This run uses the IHP SG13G2 PDK with a modified .lib file. The gates' delay, capacitance and power values were changed, so the results differ from those of the original IHP SG13G2. The other PDK files (.lef, .gds, wire RC) are unchanged.

### config.mk
export PLATFORM = ihp-sg13g2
export DESIGN_NAME = fetch_stage
export DESIGN_NICKNAME = d
export VERILOG_FILES = /design/src/rtl/fetch_stage_pkg.sv /design/src/rtl/fetch_stage_queue.sv /design/src/rtl/fetch_stage.sv
export SDC_FILE = /design/constraint.sdc
export NUM_CORES = 1
export LEC_CHECK = 0
export BUFFER_PORTS_ARGS = -buffer_cell sg13g2_buf_2
export CORE_MARGIN = 20
export CORE_UTILIZATION = 30
export CTS_BUF_LIST = sg13g2_buf_16
export DETAILED_ROUTE_END_ITERATION = 8
export GPL_ROUTABILITY_DRIVEN = 0
export LIB_FILES = /design/modified/sg13g2_stdcell_typ_1p20V_25C.lib
export PLACE_DENSITY = 0.51
export SLEW_MARGIN = 15
export SYNTH_ARGS = -nofsm -noshare
export SYNTH_HDL_FRONTEND = slang
export SYNTH_HIERARCHICAL = 1
export SYNTH_SLANG_ARGS = --single-unit
### constraint.sdc
create_clock -name clk -period 1.8 [get_ports clk]
set_input_delay 0.09 -clock clk [delete_from_list [all_inputs] [get_ports clk]]
set_output_delay 0.09 -clock clk [all_outputs]
set_load 0.01 [all_outputs]
### src/rtl/fetch_stage_pkg.sv
// Shared RV32I fetch definitions: reset PC, NOP encoding, instruction field
// positions and the (pc, instr) bundle carried from fetch to decode.
package fetch_stage_pkg;

  localparam logic [31:0] RESET_PC_DEF = 32'h0000_0000;
  localparam logic [31:0] NOP_INSTR    = 32'h0000_0013;

  localparam int OPC_LSB = 0;
  localparam int OPC_W   = 7;
  localparam int F3_LSB  = 12;
  localparam int F3_W    = 3;
  localparam int F7_LSB  = 25;
  localparam int F7_W    = 7;

  typedef struct packed {
    logic [31:0] pc;
    logic [31:0] instr;
  } fetch_bundle_t;

endpackage

### src/rtl/fetch_stage_queue.sv
// fetch_queue: in-order synchronous FIFO for fetch bundles. A flush in the
// same cycle as a push leaves exactly the pushed entry in the queue.
module fetch_queue #(
  parameter int             DEPTH   = 2,
  parameter int             W       = 64,
  parameter logic [W-1:0]   RST_VAL = '0
) (
  input  logic                     clk,
  input  logic                     rst_n,
  input  logic                     push,
  input  logic [W-1:0]             push_data,
  input  logic                     pop,
  input  logic                     flush,
  output logic [W-1:0]             head,
  output logic                     full,
  output logic                     empty,
  output logic [$clog2(DEPTH):0]   count
);
  localparam int AW = $clog2(DEPTH);

  logic [W-1:0]  r_mem [DEPTH];
  logic [AW-1:0] r_wr, r_rd;
  logic [AW:0]   r_cnt;

  always_ff @(posedge clk or negedge rst_n) begin
    if (!rst_n) begin
      for (int i = 0; i < DEPTH; i++) r_mem[i] <= RST_VAL;
      r_wr  <= '0;
      r_rd  <= '0;
      r_cnt <= '0;
    end else if (flush) begin
      r_rd  <= '0;
      r_wr  <= push ? AW'(1) : '0;
      r_cnt <= push ? (AW+1)'(1) : '0;
      if (push) r_mem[0] <= push_data;
    end else begin
      if (push) begin
        r_mem[r_wr] <= push_data;
        r_wr        <= r_wr + AW'(1);
      end
      if (pop) r_rd <= r_rd + AW'(1);
      r_cnt <= r_cnt + (AW+1)'(push) - (AW+1)'(pop);
    end
  end

  assign head  = r_mem[r_rd];
  assign full  = (r_cnt == (AW+1)'(DEPTH));
  assign empty = (r_cnt == '0);
  assign count = r_cnt;

endmodule

### src/rtl/fetch_stage.sv
// RV32I instruction-fetch stage: PC, credit-limited imem requests, bundle queue.
// Optional FETCH_ALIGN_CHECK_EN: misaligned redirect emits a flagged NOP and halts fetch.
module fetch_stage
  import fetch_stage_pkg::*;
#(
  parameter logic [31:0] RESET_PC   = RESET_PC_DEF,
  parameter int          FIFO_DEPTH = 2
) (
  input  logic        clk,
  input  logic        rst_n,
  output logic        imem_req_valid,
  input  logic        imem_req_ready,
  output logic [31:0] imem_req_addr,
  input  logic        imem_rsp_valid,
  input  logic [31:0] imem_rsp_data,
  input  logic        redirect_valid,
  input  logic [31:0] redirect_pc,
  output logic        id_valid,
  input  logic        id_ready,
  output logic [31:0] id_pc,
  output logic [31:0] id_instr,
  output logic [6:0]  id_opcode,
  output logic [2:0]  id_funct3,
  output logic [6:0]  id_funct7
`ifdef FETCH_ALIGN_CHECK_EN
  ,output logic       id_misaligned
`endif
);
  localparam int CW = $clog2(FIFO_DEPTH) + 1;
`ifdef FETCH_ALIGN_CHECK_EN
  localparam int QW = $bits(fetch_bundle_t) + 1;
`else
  localparam int QW = $bits(fetch_bundle_t);
`endif

  logic          r_active;
  logic [31:0]   r_pc, r_rsp_pc;
  logic [CW-1:0] r_outst, r_drop;
  logic [CW-1:0] w_count;
  logic [CW:0]   w_credit;
  logic          w_full, w_empty, w_halt, w_mis_redir;
  logic          w_pop, w_push, w_enq, w_req_fire, w_drop_rsp;
  logic [31:0]   w_redir_pc;
  fetch_bundle_t w_push_b, w_head_b;
  logic [QW-1:0] w_push_d, w_head_d;

  assign w_redir_pc = redirect_pc & 32'hFFFF_FFFC;
  assign w_pop      = id_valid & id_ready & ~redirect_valid;

  // A bundle leaving the queue this cycle frees a slot for a request issued now.
  assign w_credit = {1'b0, r_outst} + {1'b0, w_count} - {{CW{1'b0}}, id_valid & id_ready};
  assign imem_req_valid = r_active & ~redirect_valid & ~w_halt
                        & (w_credit < (CW+1)'(FIFO_DEPTH));
  assign imem_req_addr  = r_pc;
  assign w_req_fire     = imem_req_valid & imem_req_ready;

  assign w_drop_rsp = imem_rsp_valid & (r_drop != '0);
  assign w_enq      = imem_rsp_valid & (r_drop == '0) & ~redirect_valid & (~w_full | w_pop);
  assign w_push     = w_enq | w_mis_redir;

  assign w_push_b.pc    = w_mis_redir ? redirect_pc : r_rsp_pc;
  assign w_push_b.instr = w_mis_redir ? NOP_INSTR   : imem_rsp_data;

`ifdef FETCH_ALIGN_CHECK_EN
  logic r_halt;
  assign w_mis_redir = redirect_valid & (redirect_pc[1:0] != 2'b00);
  assign w_halt      = r_halt;
  always_ff @(posedge clk or negedge rst_n) begin
    if (!rst_n)              r_halt <= 1'b0;
    else if (redirect_valid) r_halt <= w_mis_redir;
  end
  assign w_push_d      = {w_mis_redir, w_push_b};
  assign w_head_b      = w_head_d[$bits(fetch_bundle_t)-1:0];
  assign id_misaligned = w_head_d[QW-1];
`else
  assign w_mis_redir = 1'b0;
  assign w_halt      = 1'b0;
  assign w_push_d    = w_push_b;
  assign w_head_b    = w_head_d;
`endif

  always_ff @(posedge clk or negedge rst_n) begin
    if (!rst_n) begin
      r_active <= 1'b0;
      r_pc     <= RESET_PC;
      r_rsp_pc <= RESET_PC;
      r_outst  <= '0;
      r_drop   <= '0;
    end else begin
      r_active <= 1'b1;
      if (redirect_valid) begin
        // Everything still in flight belongs to the abandoned path.
        r_pc     <= w_redir_pc;
        r_rsp_pc <= w_redir_pc;
        r_outst  <= r_outst - CW'(imem_rsp_valid);
        r_drop   <= r_outst - CW'(imem_rsp_valid);
      end else begin
        if (w_req_fire) r_pc     <= r_pc + 32'd4;
        if (w_enq)      r_rsp_pc <= r_rsp_pc + 32'd4;
        if (w_drop_rsp) r_drop   <= r_drop - CW'(1);
        r_outst <= r_outst + CW'(w_req_fire) - CW'(imem_rsp_valid);
      end
    end
  end

  fetch_queue #(
    .DEPTH   (FIFO_DEPTH),
    .W       (QW),
    .RST_VAL (QW'({RESET_PC, 32'h0000_0000}))
  ) u_queue (
    .clk       (clk),
    .rst_n     (rst_n),
    .push      (w_push),
    .push_data (w_push_d),
    .pop       (w_pop),
    .flush     (redirect_valid),
    .head      (w_head_d),
    .full      (w_full),
    .empty     (w_empty),
    .count     (w_count)
  );

  assign id_valid  = ~w_empty;
  assign id_pc     = w_head_b.pc;
  assign id_instr  = w_head_b.instr;
  assign id_opcode = w_head_b.instr[OPC_LSB +: OPC_W];
  assign id_funct3 = w_head_b.instr[F3_LSB +: F3_W];
  assign id_funct7 = w_head_b.instr[F7_LSB +: F7_W];

endmodule

### ihp-sg13g2_excerpts/config.mk
# From ihp-sg13g2/config.mk (excerpt)
# The design's config.mk overrides what is set with ?=.
export DONT_USE_CELLS += \
sg13g2_lgcp_1 \
sg13g2_sighold \
sg13g2_slgcp_1 \
sg13g2_dfrbp_2
export IO_PLACER_V ?= Metal2
export IO_PLACER_H ?= Metal3
export CORE_MARGIN ?= 17.5
export PLACE_DENSITY ?= 0.65
export MIN_ROUTING_LAYER    ?= Metal2
export MAX_ROUTING_LAYER    ?= Metal5
### ihp-sg13g2_excerpts/tech.lef
# From ihp-sg13g2/lef/sg13g2_tech.lef (excerpt)
LAYER Metal2
  TYPE ROUTING ;
  DIRECTION VERTICAL ;
  PITCH 0.48 ;
  WIDTH 0.20 ;
END Metal2
LAYER Metal3
  TYPE ROUTING ;
  DIRECTION HORIZONTAL ;
  PITCH 0.42 ;
  WIDTH 0.20 ;
END Metal3
LAYER Metal4
  TYPE ROUTING ;
  DIRECTION VERTICAL ;
  PITCH 0.48 ;
  WIDTH 0.20 ;
END Metal4
LAYER Metal5
  TYPE ROUTING ;
  DIRECTION HORIZONTAL ;
  PITCH 0.42 ;
  WIDTH 0.20 ;
END Metal5
# From ihp-sg13g2/lef/sg13g2_stdcell.lef (excerpt)
SITE CoreSite
  CLASS CORE ;
  SIZE 0.48 BY 3.78 ;
END CoreSite
### ihp-sg13g2_excerpts/setRC.tcl
# From ihp-sg13g2/setRC.tcl (excerpt)
# Resistance in kohm and capacitance in pF, per um of wire. Final timing uses extracted values instead.
set_layer_rc -layer Metal2 -resistance 2.53519E-03 -capacitance 1.69121E-04
set_layer_rc -layer Metal3 -resistance 1.54329E-03 -capacitance 1.82832E-04
set_layer_rc -layer Metal4 -resistance 6.31424E-04 -capacitance 1.66454E-04
set_layer_rc -layer Metal5 -resistance 6.84051E-04 -capacitance 8.57431E-05
set_wire_rc -signal -resistance 2.07259E-03 -capacitance 1.73072E-04
set_wire_rc -clock -resistance 2.48603E-03 -capacitance 1.44812E-04
### ihp-sg13g2_excerpts/modified/cells.lib
/* Modified .lib (not the original IHP SG13G2 values) */
/* Excerpt of the modified library that the flow read. It holds, for a selection of cell families,
   the type with the most total area after synthesis of run 1. Some cells of the worst setup path
   after synthesis of run 1 are included. Some of that path's arcs have their delay table, with only
   the index points near the path's slews and loads. Of an arc's conditions, only those that set its
   delay on the path are kept. The other tables are samples, cut to their first index points. Other
   cells, attributes and tables are omitted. */
/* /design/modified/sg13g2_stdcell_typ_1p20V_25C.lib (modified) */
library (sg13g2_stdcell_typ_1p20V_25C) {
  delay_model : table_lookup;
  capacitive_load_unit (1,pf);
  leakage_power_unit : "1pW";
  time_unit : "1ns";
  voltage_unit : "1V";
  nom_voltage : 1.2;
  power_lut_template (POWER_7x7ds1) {
    variable_1 : input_transition_time;
    variable_2 : total_output_net_capacitance;
  }
  lu_table_template (TIMING_DELAY_7x7ds1) {
    variable_1 : input_net_transition;
    variable_2 : total_output_net_capacitance;
  }
  power_lut_template (passive_POWER_7x1ds1) {
    variable_1 : input_transition_time;
  }
  cell (sg13g2_a21o_1) {
    area : 12.7008;
    cell_leakage_power : 258.022;
    pin (X) {
      direction : "output";
      function : "((A1*A2)+B1)";
      max_capacitance : 0.3;
    }
    pin (A1) {
      direction : "input";
      capacitance : 0.00244582;
    }
    pin (A2) {
      direction : "input";
      capacitance : 0.00252661;
    }
    pin (B1) {
      direction : "input";
      capacitance : 0.00236847;
    }
  }
  cell (sg13g2_a221oi_1) {
    area : 14.5152;
    pin (Y) {
      direction : "output";
      function : "!((A1*A2)+(B1*B2)+C1)";
      max_capacitance : 0.3;
      timing () {
        related_pin : "C1";
        timing_sense : negative_unate;
        timing_type : combinational;
        when : "(A1 * !A2 * !B1 * !B2)";
        cell_fall (TIMING_DELAY_7x7ds1) {
          index_1 ("0.0186, 0.0966, 0.174");
          index_2 ("0.001, 0.0234, 0.039");
          values ( \
            "0.03005, 0.091851, 0.133477", \
            "0.0602854, 0.147821, 0.192769", \
            "0.0766207, 0.189929, 0.242546" \
          );
        }
      }
    }
    pin (A1) {
      direction : "input";
      capacitance : 0.0026699;
    }
    pin (A2) {
      direction : "input";
      capacitance : 0.00270222;
    }
    pin (B1) {
      direction : "input";
      capacitance : 0.00263208;
    }
    pin (B2) {
      direction : "input";
      capacitance : 0.00271853;
    }
    pin (C1) {
      direction : "input";
      capacitance : 0.00257031;
    }
  }
  cell (sg13g2_and4_1) {
    area : 14.5152;
    cell_leakage_power : 267.36;
    pin (X) {
      direction : "output";
      function : "(A*B*C*D)";
      max_capacitance : 0.3;
      timing () {
        related_pin : "A";
        timing_sense : positive_unate;
        timing_type : combinational;
        cell_rise (TIMING_DELAY_7x7ds1) {
          index_1 ("0.0186, 0.0966");
          index_2 ("0.001, 0.0234");
          values ( \
            "0.142229, 0.245812", \
            "0.179825, 0.284266" \
          );
        }
      }
    }
    pin (A) {
      direction : "input";
      capacitance : 0.00213279;
    }
    pin (B) {
      direction : "input";
      capacitance : 0.00224621;
    }
    pin (C) {
      direction : "input";
      capacitance : 0.00224207;
    }
    pin (D) {
      direction : "input";
      capacitance : 0.00224924;
    }
  }
  cell (sg13g2_buf_16) {
    area : 45.36;
    cell_leakage_power : 2396.72;
    pin (X) {
      direction : "output";
      function : "A";
      max_capacitance : 4.8;
      internal_power () {
        related_pin : "A";
        rise_power (POWER_7x7ds1) {
          index_1 ("0.0186, 0.0966, 0.174");
          index_2 ("0.001, 0.3744");
          values ( \
            "0.0673877, 0.0749913", \
            "0.066328, 0.0716056", \
            "0.0674075, 0.070449" \
          );
        }
      }
    }
    pin (A) {
      direction : "input";
      capacitance : 0.0158564;
    }
  }
  cell (sg13g2_buf_2) {
    area : 9.072;
    pin (X) {
      direction : "output";
      function : "A";
      max_capacitance : 0.6;
      timing () {
        related_pin : "A";
        timing_sense : positive_unate;
        timing_type : combinational;
        cell_fall (TIMING_DELAY_7x7ds1) {
          index_1 ("0.0186, 0.0966, 0.174");
          index_2 ("0.001, 0.0468");
          values ( \
            "0.0531115, 0.106634", \
            "0.084676, 0.13933", \
            "0.105428, 0.161739" \
          );
        }
      }
    }
    pin (A) {
      direction : "input";
      capacitance : 0.00243591;
    }
  }
  cell (sg13g2_dfrbpq_1) {
    area : 48.9888;
    cell_leakage_power : 668.776;
    pin (Q) {
      direction : "output";
      function : "IQ";
      max_capacitance : 0.3;
      timing () {
        related_pin : "CLK";
        timing_sense : non_unate;
        timing_type : rising_edge;
        cell_rise (TIMING_DELAY_7x7ds1) {
          index_1 ("0.0186, 0.0966, 0.174");
          index_2 ("0.001, 0.0234, 0.039");
          values ( \
            "0.131302, 0.186107, 0.222492", \
            "0.162862, 0.21815, 0.254633", \
            "0.184424, 0.23961, 0.276084" \
          );
        }
      }
    }
    pin (CLK) {
      direction : "input";
      capacitance : 0.0025758;
      internal_power () {
        rise_power (passive_POWER_7x1ds1) {
          index_1 ("0.0186, 0.0966");
          values ( \
            "0.00972118, 0.00938124" \
          );
        }
      }
    }
    pin (D) {
      direction : "input";
      capacitance : 0.00132025;
    }
    pin (RESET_B) {
      direction : "input";
      capacitance : 0.00473059;
    }
    ff (IQ,IQN) {
      clear : "RESET_B'";
      clocked_on : "CLK";
      next_state : "D";
    }
  }
  cell (sg13g2_inv_1) {
    area : 5.4432;
    cell_leakage_power : 61.7431;
    pin (Y) {
      direction : "output";
      function : "!(A)";
      max_capacitance : 0.3;
      timing () {
        related_pin : "A";
        timing_sense : negative_unate;
        timing_type : combinational;
        cell_rise (TIMING_DELAY_7x7ds1) {
          index_1 ("0.0186, 0.0966, 0.174");
          index_2 ("0.001, 0.0234");
          values ( \
            "0.0259115, 0.10697", \
            "0.0501901, 0.160498", \
            "0.0623187, 0.202898" \
          );
        }
      }
    }
    pin (A) {
      direction : "input";
      capacitance : 0.00223661;
    }
  }
  cell (sg13g2_mux2_1) {
    area : 18.144;
    cell_leakage_power : 263.583;
    pin (X) {
      direction : "output";
      function : "(!S*A0)+(S*A1)";
      max_capacitance : 0.3;
      timing () {
        related_pin : "A0";
        timing_sense : positive_unate;
        timing_type : combinational;
        cell_rise (TIMING_DELAY_7x7ds1) {
          index_1 ("0.0186, 0.0966, 0.174");
          index_2 ("0.001, 0.0234");
          values ( \
            "0.0614324, 0.116346", \
            "0.0890472, 0.144219", \
            "0.107839, 0.163705" \
          );
        }
      }
      internal_power () {
        related_pin : "S";
        rise_power (POWER_7x7ds1) {
          index_1 ("0.0186, 0.0966");
          index_2 ("0.001, 0.0234");
          values ( \
            "0.00971214, 0.0101194", \
            "0.00961441, 0.010001" \
          );
        }
      }
    }
    pin (A0) {
      direction : "input";
      capacitance : 0.00239127;
    }
    pin (A1) {
      direction : "input";
      capacitance : 0.00248076;
    }
    pin (S) {
      direction : "input";
      capacitance : 0.00434327;
    }
  }
  cell (sg13g2_nand2_1) {
    area : 7.2576;
    cell_leakage_power : 77.1833;
    pin (Y) {
      direction : "output";
      function : "!(A*B)";
      max_capacitance : 0.3;
    }
    pin (A) {
      direction : "input";
      capacitance : 0.00314566;
    }
    pin (B) {
      direction : "input";
      capacitance : 0.00324615;
    }
  }
  cell (sg13g2_nand2b_1) {
    area : 9.072;
    pin (Y) {
      direction : "output";
      function : "!(!A_N*B)";
      max_capacitance : 0.3;
      timing () {
        related_pin : "A_N";
        timing_sense : positive_unate;
        timing_type : combinational;
        cell_fall (TIMING_DELAY_7x7ds1) {
          index_1 ("0.0186, 0.0966");
          index_2 ("0.001, 0.0234, 0.039");
          values ( \
            "0.0676623, 0.171381, 0.240586", \
            "0.102447, 0.206806, 0.276178" \
          );
        }
      }
    }
    pin (A_N) {
      direction : "input";
      capacitance : 0.00244398;
    }
    pin (B) {
      direction : "input";
      capacitance : 0.00329765;
    }
  }
  cell (sg13g2_nor3_1) {
    area : 9.072;
    cell_leakage_power : 118.855;
    pin (Y) {
      direction : "output";
      function : "!(A+B+C)";
      max_capacitance : 0.3;
    }
    pin (A) {
      direction : "input";
      capacitance : 0.00349274;
    }
    pin (B) {
      direction : "input";
      capacitance : 0.00350582;
    }
    pin (C) {
      direction : "input";
      capacitance : 0.00336256;
    }
  }
  cell (sg13g2_nor4_1) {
    area : 10.8864;
    pin (Y) {
      direction : "output";
      function : "!(A+B+C+D)";
      max_capacitance : 0.3;
      timing () {
        related_pin : "B";
        timing_sense : negative_unate;
        timing_type : combinational;
        cell_rise (TIMING_DELAY_7x7ds1) {
          index_1 ("0.0186, 0.0966, 0.174");
          index_2 ("0.001, 0.0234");
          values ( \
            "0.152033, 0.517608", \
            "0.186368, 0.553627", \
            "0.209329, 0.582402" \
          );
        }
      }
    }
    pin (A) {
      direction : "input";
      capacitance : 0.00346463;
    }
    pin (B) {
      direction : "input";
      capacitance : 0.00348348;
    }
    pin (C) {
      direction : "input";
      capacitance : 0.0034479;
    }
    pin (D) {
      direction : "input";
      capacitance : 0.0032858;
    }
  }
  cell (sg13g2_o21ai_1) {
    area : 9.072;
    cell_leakage_power : 208.956;
    pin (Y) {
      direction : "output";
      function : "!((A1+A2)*B1)";
      max_capacitance : 0.3;
      timing () {
        related_pin : "A2";
        timing_sense : negative_unate;
        timing_type : combinational;
        cell_fall (TIMING_DELAY_7x7ds1) {
          index_1 ("0.0966, 0.174");
          index_2 ("0.001, 0.0234, 0.039");
          values ( \
            "0.0500525, 0.134993, 0.187006", \
            "0.060217, 0.158122, 0.2126" \
          );
        }
      }
    }
    pin (A1) {
      direction : "input";
      capacitance : 0.00266352;
    }
    pin (A2) {
      direction : "input";
      capacitance : 0.00263907;
    }
    pin (B1) {
      direction : "input";
      capacitance : 0.00253561;
    }
  }
  cell (sg13g2_or3_1) {
    area : 12.7008;
    cell_leakage_power : 126.8;
    pin (X) {
      direction : "output";
      function : "(A+B+C)";
      max_capacitance : 0.3;
      timing () {
        related_pin : "A";
        timing_sense : positive_unate;
        timing_type : combinational;
        cell_rise (TIMING_DELAY_7x7ds1) {
          index_1 ("0.0186, 0.0966, 0.174");
          index_2 ("0.001, 0.0234, 0.039");
          values ( \
            "0.0568096, 0.116333, 0.154798", \
            "0.092789, 0.15266, 0.191089", \
            "0.11725, 0.178082, 0.216478" \
          );
        }
      }
    }
    pin (A) {
      direction : "input";
      capacitance : 0.00241263;
    }
    pin (B) {
      direction : "input";
      capacitance : 0.0023507;
    }
    pin (C) {
      direction : "input";
      capacitance : 0.00223486;
    }
  }
  cell (sg13g2_tiehi) {
    area : 7.2576;
    cell_leakage_power : 67.9373;
    pin (L_HI) {
      direction : "output";
      function : "1";
    }
  }
  cell (sg13g2_xnor2_1) {
    area : 14.5152;
    cell_leakage_power : 262.935;
    pin (Y) {
      direction : "output";
      function : "!(A^B)";
      max_capacitance : 0.3;
      timing () {
        related_pin : "B";
        timing_sense : positive_unate;
        timing_type : combinational;
        when : "A";
        cell_rise (TIMING_DELAY_7x7ds1) {
          index_1 ("0.0966, 0.174, 0.3294");
          index_2 ("0.001, 0.0234, 0.039");
          values ( \
            "0.141467, 0.237813, 0.298734", \
            "0.171567, 0.269175, 0.330387", \
            "0.214085, 0.315213, 0.37613" \
          );
        }
      }
    }
    pin (A) {
      direction : "input";
      capacitance : 0.00657749;
    }
    pin (B) {
      direction : "input";
      capacitance : 0.00595332;
    }
  }
}
The following results are with the modified .lib, not the original.
# Word-level counts from Yosys, hierarchy flattened
# Cells that the tools add are included.
[word_totals] regBits=201 latch_bits=0 mem_bits_rw=0 mem_bits_ro=0 output_inout_bits=115 mem_count=0
[classes] addsub=12 n_mul=0 div_mod_pow=0 n_lt_le_gt_ge=4 n_eq_ne=1 shifts=0 mux=23 bitwise_logic=15 n_reduce_logical=9
[op_table] operator="$mux 64" n=6
[op_table] operator="$bwmux 128" n=1
[op_table] operator="$mux 128" n=1
[op_table] operator="$mux 32" n=4
[op_table] operator="$add 32x3->32 const B" n=2
[op_table] operator="$demux 64 s1" n=1
[op_table] operator="$reduce_bool 2->1" n=5
[op_table] operator="$and 1x1->1" n=9
[op_table] operator="$mux 2" n=4
[op_table] operator="$mux 1" n=6
[op_table] operator="$sub 2x1->2" n=3
[op_table] operator="$add 2x1->2" n=2
[op_table] operator="$ge 2x2->1 const B" n=2
[op_table] operator="$logic_not 2->1" n=2
[op_table] operator="$not 1->2" n=2
[op_table] operator="$add 2x2->3" n=1
[op_table] operator="$lt 3x2->1 const B" n=1
[op_table] operator="$not 1->1" n=3
[op_table] operator="$sub 3x1->3" n=1
[op_table] operator="$add 1x1->1 const B" n=2
[op_table] operator="$eq 2x2->1 const B" n=1
[op_table] operator="$lt 2x1->1 const B" n=1
[op_table] operator="$reduce_and 2->1" n=1
[op_table] operator="$sub 2x1->2 const B" n=1
[op_table] operator="other kinds (2)" n=2

# Logic depth before layout (Yosys ltp)
# Gate-level depths: netlist of run 1.
[depth] word_depth=10 mapped_depth=11 mapped_depth_nobuf=7

# Modules after synthesis
# Netlist of run 1, hierarchy kept.
[modules_own_cells] mod="fetch_queue" n_inst=1 cells_per_inst=364 area_each_um2=10891.8
[modules_own_cells] mod="fetch_stage" n_inst=1 cells_per_inst=471 area_each_um2=7219.3

# Worst setup path before layout of run 1
# Ideal clock, no wire load.
[synth_timing] path_kind="reg2reg" from="register u_queue.r_cnt[0], in the netlist u_queue/count[0]" to="register r_pc[14], in the netlist imem_req_addr[14]" arrival_ns=1.421 t_required_ns=1.698 path_slack_ns=0.277 path_stages_with_launch=11 synth_period_minus_slack_ns=1.523 cell_sequence="dfrbpq_1 > nor2_1 > nand2b_1 > buf_2 > nor4_1 > a221oi_1 > buf_2 > buf_2 > nor4_1 > xnor2_1 > o21ai_1"
[synth_between] elab_chain_len=8 word_cells_on_any_way=9 cone_classes="2 x add/sub; 1 x order compare; 4 x bitwise; 2 x reduce/logical"
[synth_rtl] element="start, declared" line="fetch_stage_queue.sv:23" text="logic [AW:0] r_cnt;"
[synth_rtl] element="start signal, assigned" line="fetch_stage_queue.sv:34" text="r_cnt <= push ? (AW+1)'(1) : '0;"
[synth_rtl] element="start signal, assigned" line="fetch_stage_queue.sv:42" text="r_cnt <= r_cnt + (AW+1)'(push) - (AW+1)'(pop);"
[synth_rtl] element="$logic_not 2->1" line="fetch_stage_queue.sv:48" text="assign empty = (r_cnt == '0);"
[synth_rtl] element="via w_empty" line="fetch_stage.sv:41" text="logic w_full, w_empty, w_halt, w_mis_redir;"
[synth_rtl] element="$not 1->1" line="fetch_stage.sv:123" text="assign id_valid = ~w_empty;"
[synth_rtl] element="$and 1x1->1" line="fetch_stage.sv:51" text="assign w_credit = {1'b0, r_outst} + {1'b0, w_count} - {{CW{1'b0}}, id_valid & id_ready};"
[synth_rtl] element="$sub 3x1->3" line="fetch_stage.sv:51"
[synth_rtl] element="$lt 3x2->1" line="fetch_stage.sv:53" text="& (w_credit < (CW+1)'(FIFO_DEPTH));"
[synth_rtl] element="$and 1x1->1" line="fetch_stage.sv:53"
[synth_rtl] element="$and 1x1->1" line="fetch_stage.sv:55" text="assign w_req_fire = imem_req_valid & imem_req_ready;"
[synth_rtl] element="$reduce_bool 2->1 (no source line)"
[synth_rtl] element="end signal, assigned" line="fetch_stage.sv:93" text="r_pc <= w_redir_pc;"
[synth_rtl] element="end signal, assigned" line="fetch_stage.sv:98" text="if (w_req_fire) r_pc <= r_pc + 32'd4;"
[synth_rtl] element="end, declared" line="fetch_stage.sv:37" text="logic [31:0] r_pc, r_rsp_pc;"
# The timed path passes the listed nets, and every way through them passes these cells.
# A chain may end at the register's enable or synchronous reset.

# Worst setup path after layout of run 1
[layout_timing] from="register r_pc[11], in the netlist imem_req_addr[11]" to="register r_pc[30], in the netlist imem_req_addr[30]"
[layout_between] elab_chain_len=3
[layout_rtl] element="$add 32x3->32" line="fetch_stage.sv:98"
[layout_rtl] element="$mux 32" line="fetch_stage.sv:98"
[layout_rtl] element="$mux 32" line="fetch_stage.sv:91" text="if (redirect_valid) begin"
# No other way between the ends. The select of a mux whose other input is x is not followed.

# The excerpt's cells in the synthesized netlist of run 1
[synth_cell_usage] cell="dfrbpq_1" n=197 area_um2=9650.8
[synth_cell_usage] cell="mux2_1" n=202 area_um2=3665.1
[synth_cell_usage] cell="buf_16" n=14 area_um2=635.0
[synth_cell_usage] cell="o21ai_1" n=50 area_um2=453.6
[synth_cell_usage] cell="xnor2_1" n=28 area_um2=406.4
[synth_cell_usage] cell="nand2_1" n=49 area_um2=355.6
[synth_cell_usage] cell="nor3_1" n=23 area_um2=208.7
[synth_cell_usage] cell="and4_1" n=13 area_um2=188.7
[synth_cell_usage] cell="buf_2" n=17 area_um2=154.2
[synth_cell_usage] cell="inv_1" n=25 area_um2=136.1
[synth_cell_usage] cell="a21o_1" n=10 area_um2=127.0
[synth_cell_usage] cell="or3_1" n=7 area_um2=88.9
[synth_cell_usage] cell="nor4_1" n=7 area_um2=76.2
[synth_cell_usage] cell="nand2b_1" n=7 area_um2=63.5
[synth_cell_usage] cell="a221oi_1" n=3 area_um2=43.5
[synth_cell_usage] cell="tiehi" n=1 area_um2=7.3
[synth_cell_usage] cell="types not in the excerpt (22)" n=182 area_um2=1850.5
[synth_cell_usage] cell="all cells" n=835 area_um2=18111.1

# Cell delays on the worst setup path before layout of run 1
# Ideal clock, no wire load.
[synth_path_start] path_kind="reg2reg" launch_clk_at_ns=0.0000
[synth_path_arcs] cell="dfrbpq_1" pins="CLK to Q" edges="rise to rise" input_slew_ns=0.0000 fanout=7 output_load_pF=0.0247 cell_delay_ns=0.1814
[synth_path_arcs] cell="nor2_1" pins="A to Y" edges="rise to fall" input_slew_ns=0.0909 fanout=2 output_load_pF=0.0046 cell_delay_ns=0.0834
[synth_path_arcs] cell="nand2b_1" pins="A_N to Y" edges="fall to fall" input_slew_ns=0.0536 fanout=1 output_load_pF=0.0024 cell_delay_ns=0.0897
[synth_path_arcs] cell="buf_2" pins="A to X" edges="fall to fall" input_slew_ns=0.0334 fanout=7 output_load_pF=0.0230 cell_delay_ns=0.0849
[synth_path_arcs] cell="nor4_1" pins="B to Y" edges="fall to rise" input_slew_ns=0.0416 fanout=1 output_load_pF=0.0026 cell_delay_ns=0.1890
[synth_path_arcs] cell="a221oi_1" pins="C1 to Y" edges="rise to fall" input_slew_ns=0.1501 fanout=1 output_load_pF=0.0024 cell_delay_ns=0.0781
[synth_path_arcs] cell="buf_2" pins="A to X" edges="fall to fall" input_slew_ns=0.0848 fanout=6 output_load_pF=0.0251 cell_delay_ns=0.1086
[synth_path_arcs] cell="buf_2" pins="A to X" edges="fall to fall" input_slew_ns=0.0453 fanout=10 output_load_pF=0.0361 cell_delay_ns=0.1052
[synth_path_arcs] cell="nor4_1" pins="B to Y" edges="fall to rise" input_slew_ns=0.0582 fanout=1 output_load_pF=0.0060 cell_delay_ns=0.2509
[synth_path_arcs] cell="xnor2_1" pins="B to Y" edges="rise to rise" input_slew_ns=0.2292 fanout=1 output_load_pF=0.0028 cell_delay_ns=0.1946
[synth_path_arcs] cell="o21ai_1" pins="A2 to Y" edges="rise to fall" input_slew_ns=0.1241 fanout=1 output_load_pF=0.0013 cell_delay_ns=0.0550
[synth_path_end] arrival_ns=1.4208 t_required_ns=1.6980 path_slack_ns=0.2772

The following results are with the modified .lib, not the original.
==> summary.md, run 1 <==
| Metric | Value |
|---|---|
| #FFs+latches synth | 197 |
| Antenna viol nets, final | 0 |
| Clk_skew | 0.0199 ns |
| Initial Utilization | 0.305 |
| Die ar. | 81600 sq um |
| CP startpoint kind | flop |
| Initial DRC Count | 280 |
| Gr usage total | 0.0617 |
| DRC viols | 0 |
| Share of layout cells above drive strength 1 | 0.227 |
| Area grow syn2layout | 25.8% |
| XOR/XNOR share of the synthesized area | 0.0337 |
| Fillers | 3588 |
| Max-fanout violation count | 1 |
| Clock Latency Late Sink | 0.25 ns |
| Post-synth top flop | dfrbpq_1 |
| Cell Pwr Density | 711 nW/um^2 |
| First-pass GRT wire length | 56900 microns |
| Post-synth top cells | mux2_1, dfrbpq_1, o21ai_1, nand2_1, buf_1 |
| Total gr overflow | 0 |
| Die height | 286 microns |
| Final setup margin | 0.154 ns |
| Row cnt | 64 |
| Hold Vio Cnt, Final | 0 |
| Synth cell types | 38 |
| Pre-Repair DR Iteration Count | 4 |
| Slew @ Worst Pin | 0.383 ns |
| Util after Layout | 0.384 |
| Largest cells by area after synthesis | dfrbpq_1, mux2_1, buf_16 |
| Crit share post-route | 0.914 |
| Largest family of logic cells by synthesized area | multiplexers |
| CP dominant cell by count | and4_1 |
| Critical path arrival | 1.77 ns |
| Fin area | 22800 sq um |
| Hold path start | redirect_pc[31] |
| # port buffers | 180 |
| Root Buffer | buf_16 |
| Final setup vio count | 0 |
| Worst EP required | 1.92 ns |
| Critical Path, Cell by Cell | and3_1, and4_1, nand4_1, nor3_2, buf_2, and4_1, nor4_2 |
| Synth Cell Area | 18100 sq um |
| Top-area cell type share of the netlist area | 0.533 |
| Worst-path clk slew | 0.02 ns |
| Fin nets | 1252 |
| Tapcells | 0 |
| Htree depth | 5 |
| Slowest cell on the critical path | and4_1 |
| Routed wire length | 38900 microns |
| Diode count | 0 |
| Dominant cell type by area after synthesis | dfrbpq_1 |
| Antenna violations before repair | 0 |
| Slew HR | 0.847 |
| Pins Over Slew Limit | 0 |
| Largest net degree at the start of global routing | 17 |
| Crit-path max FO | 6 |
| Compound-Gate Fraction of Synth Area | 0.0421 |
| Synthesized area per cell | 21.7 sq um |
| Max Clock Freq | 0.608 GHz |
| FF-to-FF End | imem_req_addr[30] |
| Worst min-delay path category | in -> reg |
| # Max-Cap Violations | 0 |
| Total number of vias | 7049 |
| Worst Setup End Kind | flop |
| Simple-gate area share of the yosys netlist | 0.112 |
| Max stage delay on crit path | 0.32 ns |
| CTS Sinks | 197 |
| CORE AREA | 59300 sq um |
| Minimum clock period | 1.65 ns |
| Yosys warns | 4 |
| Status | finished with violations |
| Post-synthesis mux area share | 0.207 |
| Setup CP Type | reg -> reg |
| Total CTS buffers | 49 |
| Reg2reg setup slack | 0.15 ns |
| Vias per inst | 5.95 |
| Hold Path Sink | r_rsp_pc[31] |
| Chip Width | 286 microns |
| Seq/Total Area, Yosys | 0.533 |
| Wire per inst | 32.8 microns |
| RSZ-0062 raised after global routing | true |
| Gate Count Post-Synth | 835 |
| CTS tree | built |
| Clock Tree Buf Depth | 3 |
| LEAKAGE | 2980 nW |
| R2R Path Start | imem_req_addr[11] |
| Ports | 185 |
| Top-count cell post-synth | mux2_1 |
| Pre-CTS setup slack | 0.0583 ns |
| Hold_ws | 0.0298 ns |
| Hpwl dp | 30700 microns |
| Worst R2R Path Depth | 7 |
| WHS Path Cells | 3 |
| Placed cell area | 19700 sq um |
| Max VDD drop | 0.00516 V |
| Vias in the first global route | 7701 |
| Failing checks | max-fanout violations |
cell usage in the layout (no fill, tap or decap), types with 3 or more instances in the layout:
cell           netlist  routed
a21o_1              10      10
a21oi_1              8       8
a221oi_1             3       3
a22oi_1              6       6
and2_1               8       8
and3_1               8       8
and4_1              13      13
buf_1               41     119
buf_16              14      49
buf_2               17     190
buf_4                0       8
buf_8                3       4
dfrbpq_1           197     197
dlygate4sd3_1        0      45
inv_1               25      30
mux2_1             202     202
mux2_2               4       4
nand2_1             49      49
nand2b_1             7       6
nand3_1             23      23
nand4_1             17      17
nor2_1              24      23
nor2_2               2       3
nor2b_1              8       8
nor3_1              23      23
nor4_1               7       6
nor4_2               4       5
o21ai_1             50      50
or2_1                4       4
or3_1                7       7
tielo                1       6
xnor2_1             28      28
xor2_1              14      14
cells by family (layout without fill, tap and decap cells):
group / count (synthesis) / count (layout)
AND/OR/NAND/NOR: 211 / 211
multiplexers: 206 / 206
flip-flops: 197 / 197
buffers and inverters: 100 / 445
AO/OA/AOI/OAI: 77 / 77
XOR/XNOR: 42 / 42
other: 2 / 7
repair_timing:
action / 4_1_cts / 5_1_grt
endpoints found under the setup margin: 0 / 29
endpoints found under the hold margin: 60 / 17
hold buffers: 32 / 13
gates resized for setup: 0 / 4
setup buffers: 0 / 6
sequential cells by signal, summed over array words and instances (netlist names), 2 cells and up:
signal	flops
u_queue/count	2
imem_req_addr	30
r_rsp_pc	30
u_queue/r_mem	128
r_drop	2
r_outst	2
area by class of cell:
type                    count  area (sq um)  area share
flip-flops and latches    197          9650       0.423
clock inverters             5          27.2     0.00119
repair buffers            366          3530       0.155
tie cells                   7          50.8     0.00223
inverters                  25           136     0.00597
clock buffers              49          2220      0.0975
multi-input cells         536          7170       0.315
metrics by stage:
step	cells	setup TNS, ns	power (mW)
after floorplan	840	0	9.74
after global placement	1080	0	11.1
after detailed placement	1080	0	11.1
after CTS	1166	0	16.4
after global routing	1185	-0.0226	16.9
final	1185	0	16.2
power breakdown:
part	switching [mW]	internal (mW)
registers	0.501	7.00
logic	1.50	2.06
clock network	1.51	3.64
total	3.51	12.7
worst max-delay path by stage:
| stage | from | end | slack [ns] | cells after the start |
|---|---|---|---|---|
| CTS | u_queue/count[0] | imem_req_addr[29] | 0.06 | 9 |
| detailed placement | u_queue/count[0] | imem_req_addr[23] | 0.06 | 10 |
| floorplan | u_queue/count[0] | imem_req_addr[14] | 0.28 | 10 |
| global route | u_queue/count[0] | r_rsp_pc[23] | -0.01 | 9 |
| global placement | u_queue/count[0] | imem_req_addr[5] | 0.09 | 10 |
| finish | imem_req_addr[11] | imem_req_addr[30] | 0.15 | 7 |
per-layer routing:
layer   GRT usage  part of all wire  up-vias  routed length, microns
Metal2      0.140              0.50     3215                   19400
Metal5          0                 0        -                       0
Metal4          0            0.0067        0                     260
Metal3      0.110              0.49       61                   19200
Metal1          -                 -     3773                       -
worst max-delay path: cells and delay by family, from the launching register on:
kind | cells | cell delay [ns]
flip-flops | 1 | 0.19
buffers and inverters | 1 | 0.12
AND/OR/NAND/NOR | 6 | 1.22
(Power assumes the default switching activity.)
==> inputs of run 2 (changes only) <==
--- a/config.mk
+++ b/config.mk
@@ -6,6 +6,7 @@
 export NUM_CORES = 1
 export LEC_CHECK = 0
 export BUFFER_PORTS_ARGS = -buffer_cell sg13g2_buf_2
+export CORE_ASPECT_RATIO = 1.1
 export CORE_MARGIN = 20
 export CORE_UTILIZATION = 30
 export CTS_BUF_LIST = sg13g2_buf_16
The following results are with the modified .lib, not the original.
==> run 2 against run 1 <==
The run still ends with max-fanout violations unresolved. Clock power about the same. Cell count decreased by 1.4%. Sequential cell count unchanged. Sequential share of layout area up 0.54 points. Power is 0.17% lower. Fmax down 1.5%. Critical path depth grew 4. Core utilization fell by 0.40 points. Non-clock buffer count is 17 lower. Sequential power is essentially flat. Clock skew shrank 0.015 ns. Largest power group unchanged. Highest routed layer is now Metal5.
==> summary.md, run 2 (synthesized netlist as in run 1, its figures left out) <==
| Metric | Value |
|---|---|
| Worst Setup End Kind | flop |
| Slew HR | 0.858 |
| Worst min-delay path category | in -> reg |
| Clock Tree Buf Depth | 3 |
| WL Metal4 | 265 microns |
| Total CTS buffers | 49 |
| Metal2 wire length | 19500 microns |
| Setup TNS | 0 ns |
| CTS Sinks | 197 |
| Chip Width | 274 microns |
| Fillers | 3632 |
| Row cnt | 67 |
| Tapcells | 0 |
| Largest net degree at the start of global routing | 17 |
| Max-fanout violation count | 1 |
| Total number of vias | 6978 |
| Util after Layout | 0.380 |
| Total gr overflow | 0 |
| FF-to-FF End | imem_req_addr[16] |
| Clk_skew | 0.00460 ns |
| Crit share post-route | 0.928 |
| Hold path start | redirect_pc[20] |
| Psw | 3.50 mW |
| Antenna viol nets, final | 0 |
| Antenna violations before repair | 0 |
| Area grow syn2layout | 24.3% |
| Critical path arrival | 1.79 ns |
| Slew @ Worst Pin | 0.357 ns |
| Initial Utilization | 0.306 |
| LEAKAGE | 2970 nW |
| Commonest non-fill, non-tap cell in the layout | mux2_1 |
| Htree depth | 5 |
| Most frequent cells in the layout | mux2_1, dfrbpq_1, buf_2, buf_1, o21ai_1 |
| Clock power share | 0.318 |
| R2R Path Start | u_queue/count[0] |
| Pins Over Slew Limit | 0 |
| Routed wire length | 38700 microns |
| First-pass GRT wire length | 57600 microns |
| Cell Pwr Density | 719 nW/um^2 |
| Final setup vio count | 0 |
| Die ar. | 81600 sq um |
| Vias per inst | 5.97 |
| Root Buffer | buf_16 |
| Ports | 185 |
| Hold Vio Cnt, Final | 0 |
| RSZ-0062 raised after global routing | false |
| Max Clock Freq | 0.599 GHz |
| # Max-Cap Violations | 0 |
| CP startpoint kind | flop |
| DRC viols | 0 |
| Final Non-Filler Cells | 1168 |
| Net Sw Frac | 0.216 |
| Worst EP required | 1.92 ns |
| Pre-Repair DR Iteration Count | 4 |
| Share of layout cells above drive strength 1 | 0.226 |
| Final setup margin | 0.129 ns |
| Vias in the first global route | 7693 |
| Setup bufs post-CTS | 0 |
| Crit-path max FO | 8 |
| Reg2reg setup slack | 0.13 ns |
| Failing checks | max-fanout violations |
| Fin nets | 1235 |
| WHS Path Cells | 2 |
| Hpwl dp | 30600 microns |
| Max VDD drop | 0.0106 V |
| Pre-CTS setup slack | 0.0969 ns |
| Flop pwr share | 0.464 |
| Diode count | 0 |
| Combinational power share | 0.218 |
| Status | finished with violations |
| Biggest register | u_queue/r_mem |
| Hold Path Sink | r_rsp_pc[20] |
| CTS tree | built |
| Gr usage total | 0.0620 |
| Setup CP Type | reg -> reg |
| Internal Pwr Total | 12.7 mW |
| Clock Latency Late Sink | 0.24 ns |
| Minimum clock period | 1.67 ns |
| CORE AREA | 59200 sq um |
| Initial DRC Count | 263 |
| Hold_ws | 0.0275 ns |
| Worst R2R Path Depth | 11 |
| Worst-path clk slew | 0.02 ns |
| Die height | 298 microns |
| # port buffers | 180 |
| Max FFs per register | 128 |
| Dpl cells | 1078 |
| Wire per inst | 33.2 microns |
| DR WL Metal3 | 18900 microns |
==> run 2: power groups by stage <==
stage	logic [mW]	clock network, mW	registers (mW)
6_report	3.53	5.14	7.50
3_5_place_dp	3.55	0	7.56
3_3_place_gp	3.54	0	7.53
4_1_cts	3.63	5.22	7.52
5_1_grt	3.88	5.40	7.63
2_1_floorplan	2.34	0	7.40
==> run 2: critical path, cell delays in order (launching register included) <==
cell and delay (ns):
dfrbpq_1 0.14, nor2_1 0.13, nand2b_1 0.14, buf_1 0.12, mux2_1 0.14, a221oi_1 0.16, buf_2 0.15, buf_2 0.15
nor3_1 0.10, buf_2 0.11, mux2_1 0.11, nor3_1 0.11
==> run 2: final cells by class <==
class	count	area, sq um	share of cell area
flip-flops and latches	197	9650	0.429
multi-input cells	536	7150	0.318
repair buffers	349	3260	0.145
clock buffers	49	2220	0.0988
inverters	25	136	0.00605
tie cells	7	50.8	0.00226
clock inverters	5	27.2	0.00121
==> run 2: metal layers <==
metal   GRT usage  share of wire  up-vias
Metal1          -              -     3739
Metal4          0         0.0068        2
Metal3      0.110           0.49       56
Metal2      0.141           0.50     3181
Metal5          0        0.00036        -
==> run 2: repair_timing <==
action | 4_1_cts | 5_1_grt
endpoints found under the hold margin | 68 | 0
hold buffers | 36 | 0
resized for setup | 0 | 1
endpoints found under the setup margin | 0 | 1
==> run 2: worst max path at each step <==
stage,endpoint,startpoint
floorplan,imem_req_addr[14],u_queue/count[0]
global placement,imem_req_addr[16],u_queue/count[0]
detailed placement,imem_req_addr[16],u_queue/count[0]
CTS,imem_req_addr[16],u_queue/count[0]
global route,imem_req_addr[16],u_queue/count[0]
finish,imem_req_addr[16],u_queue/count[0]
==> run 2: metrics by stage <==
step                      area (sq um)  total power, mW
after CTS                        22500             16.4
after detailed placement         19700             11.1
after floorplan                  18100             9.74
after global routing             22500             16.9
after global placement           19700             11.1
final                            22500             16.2
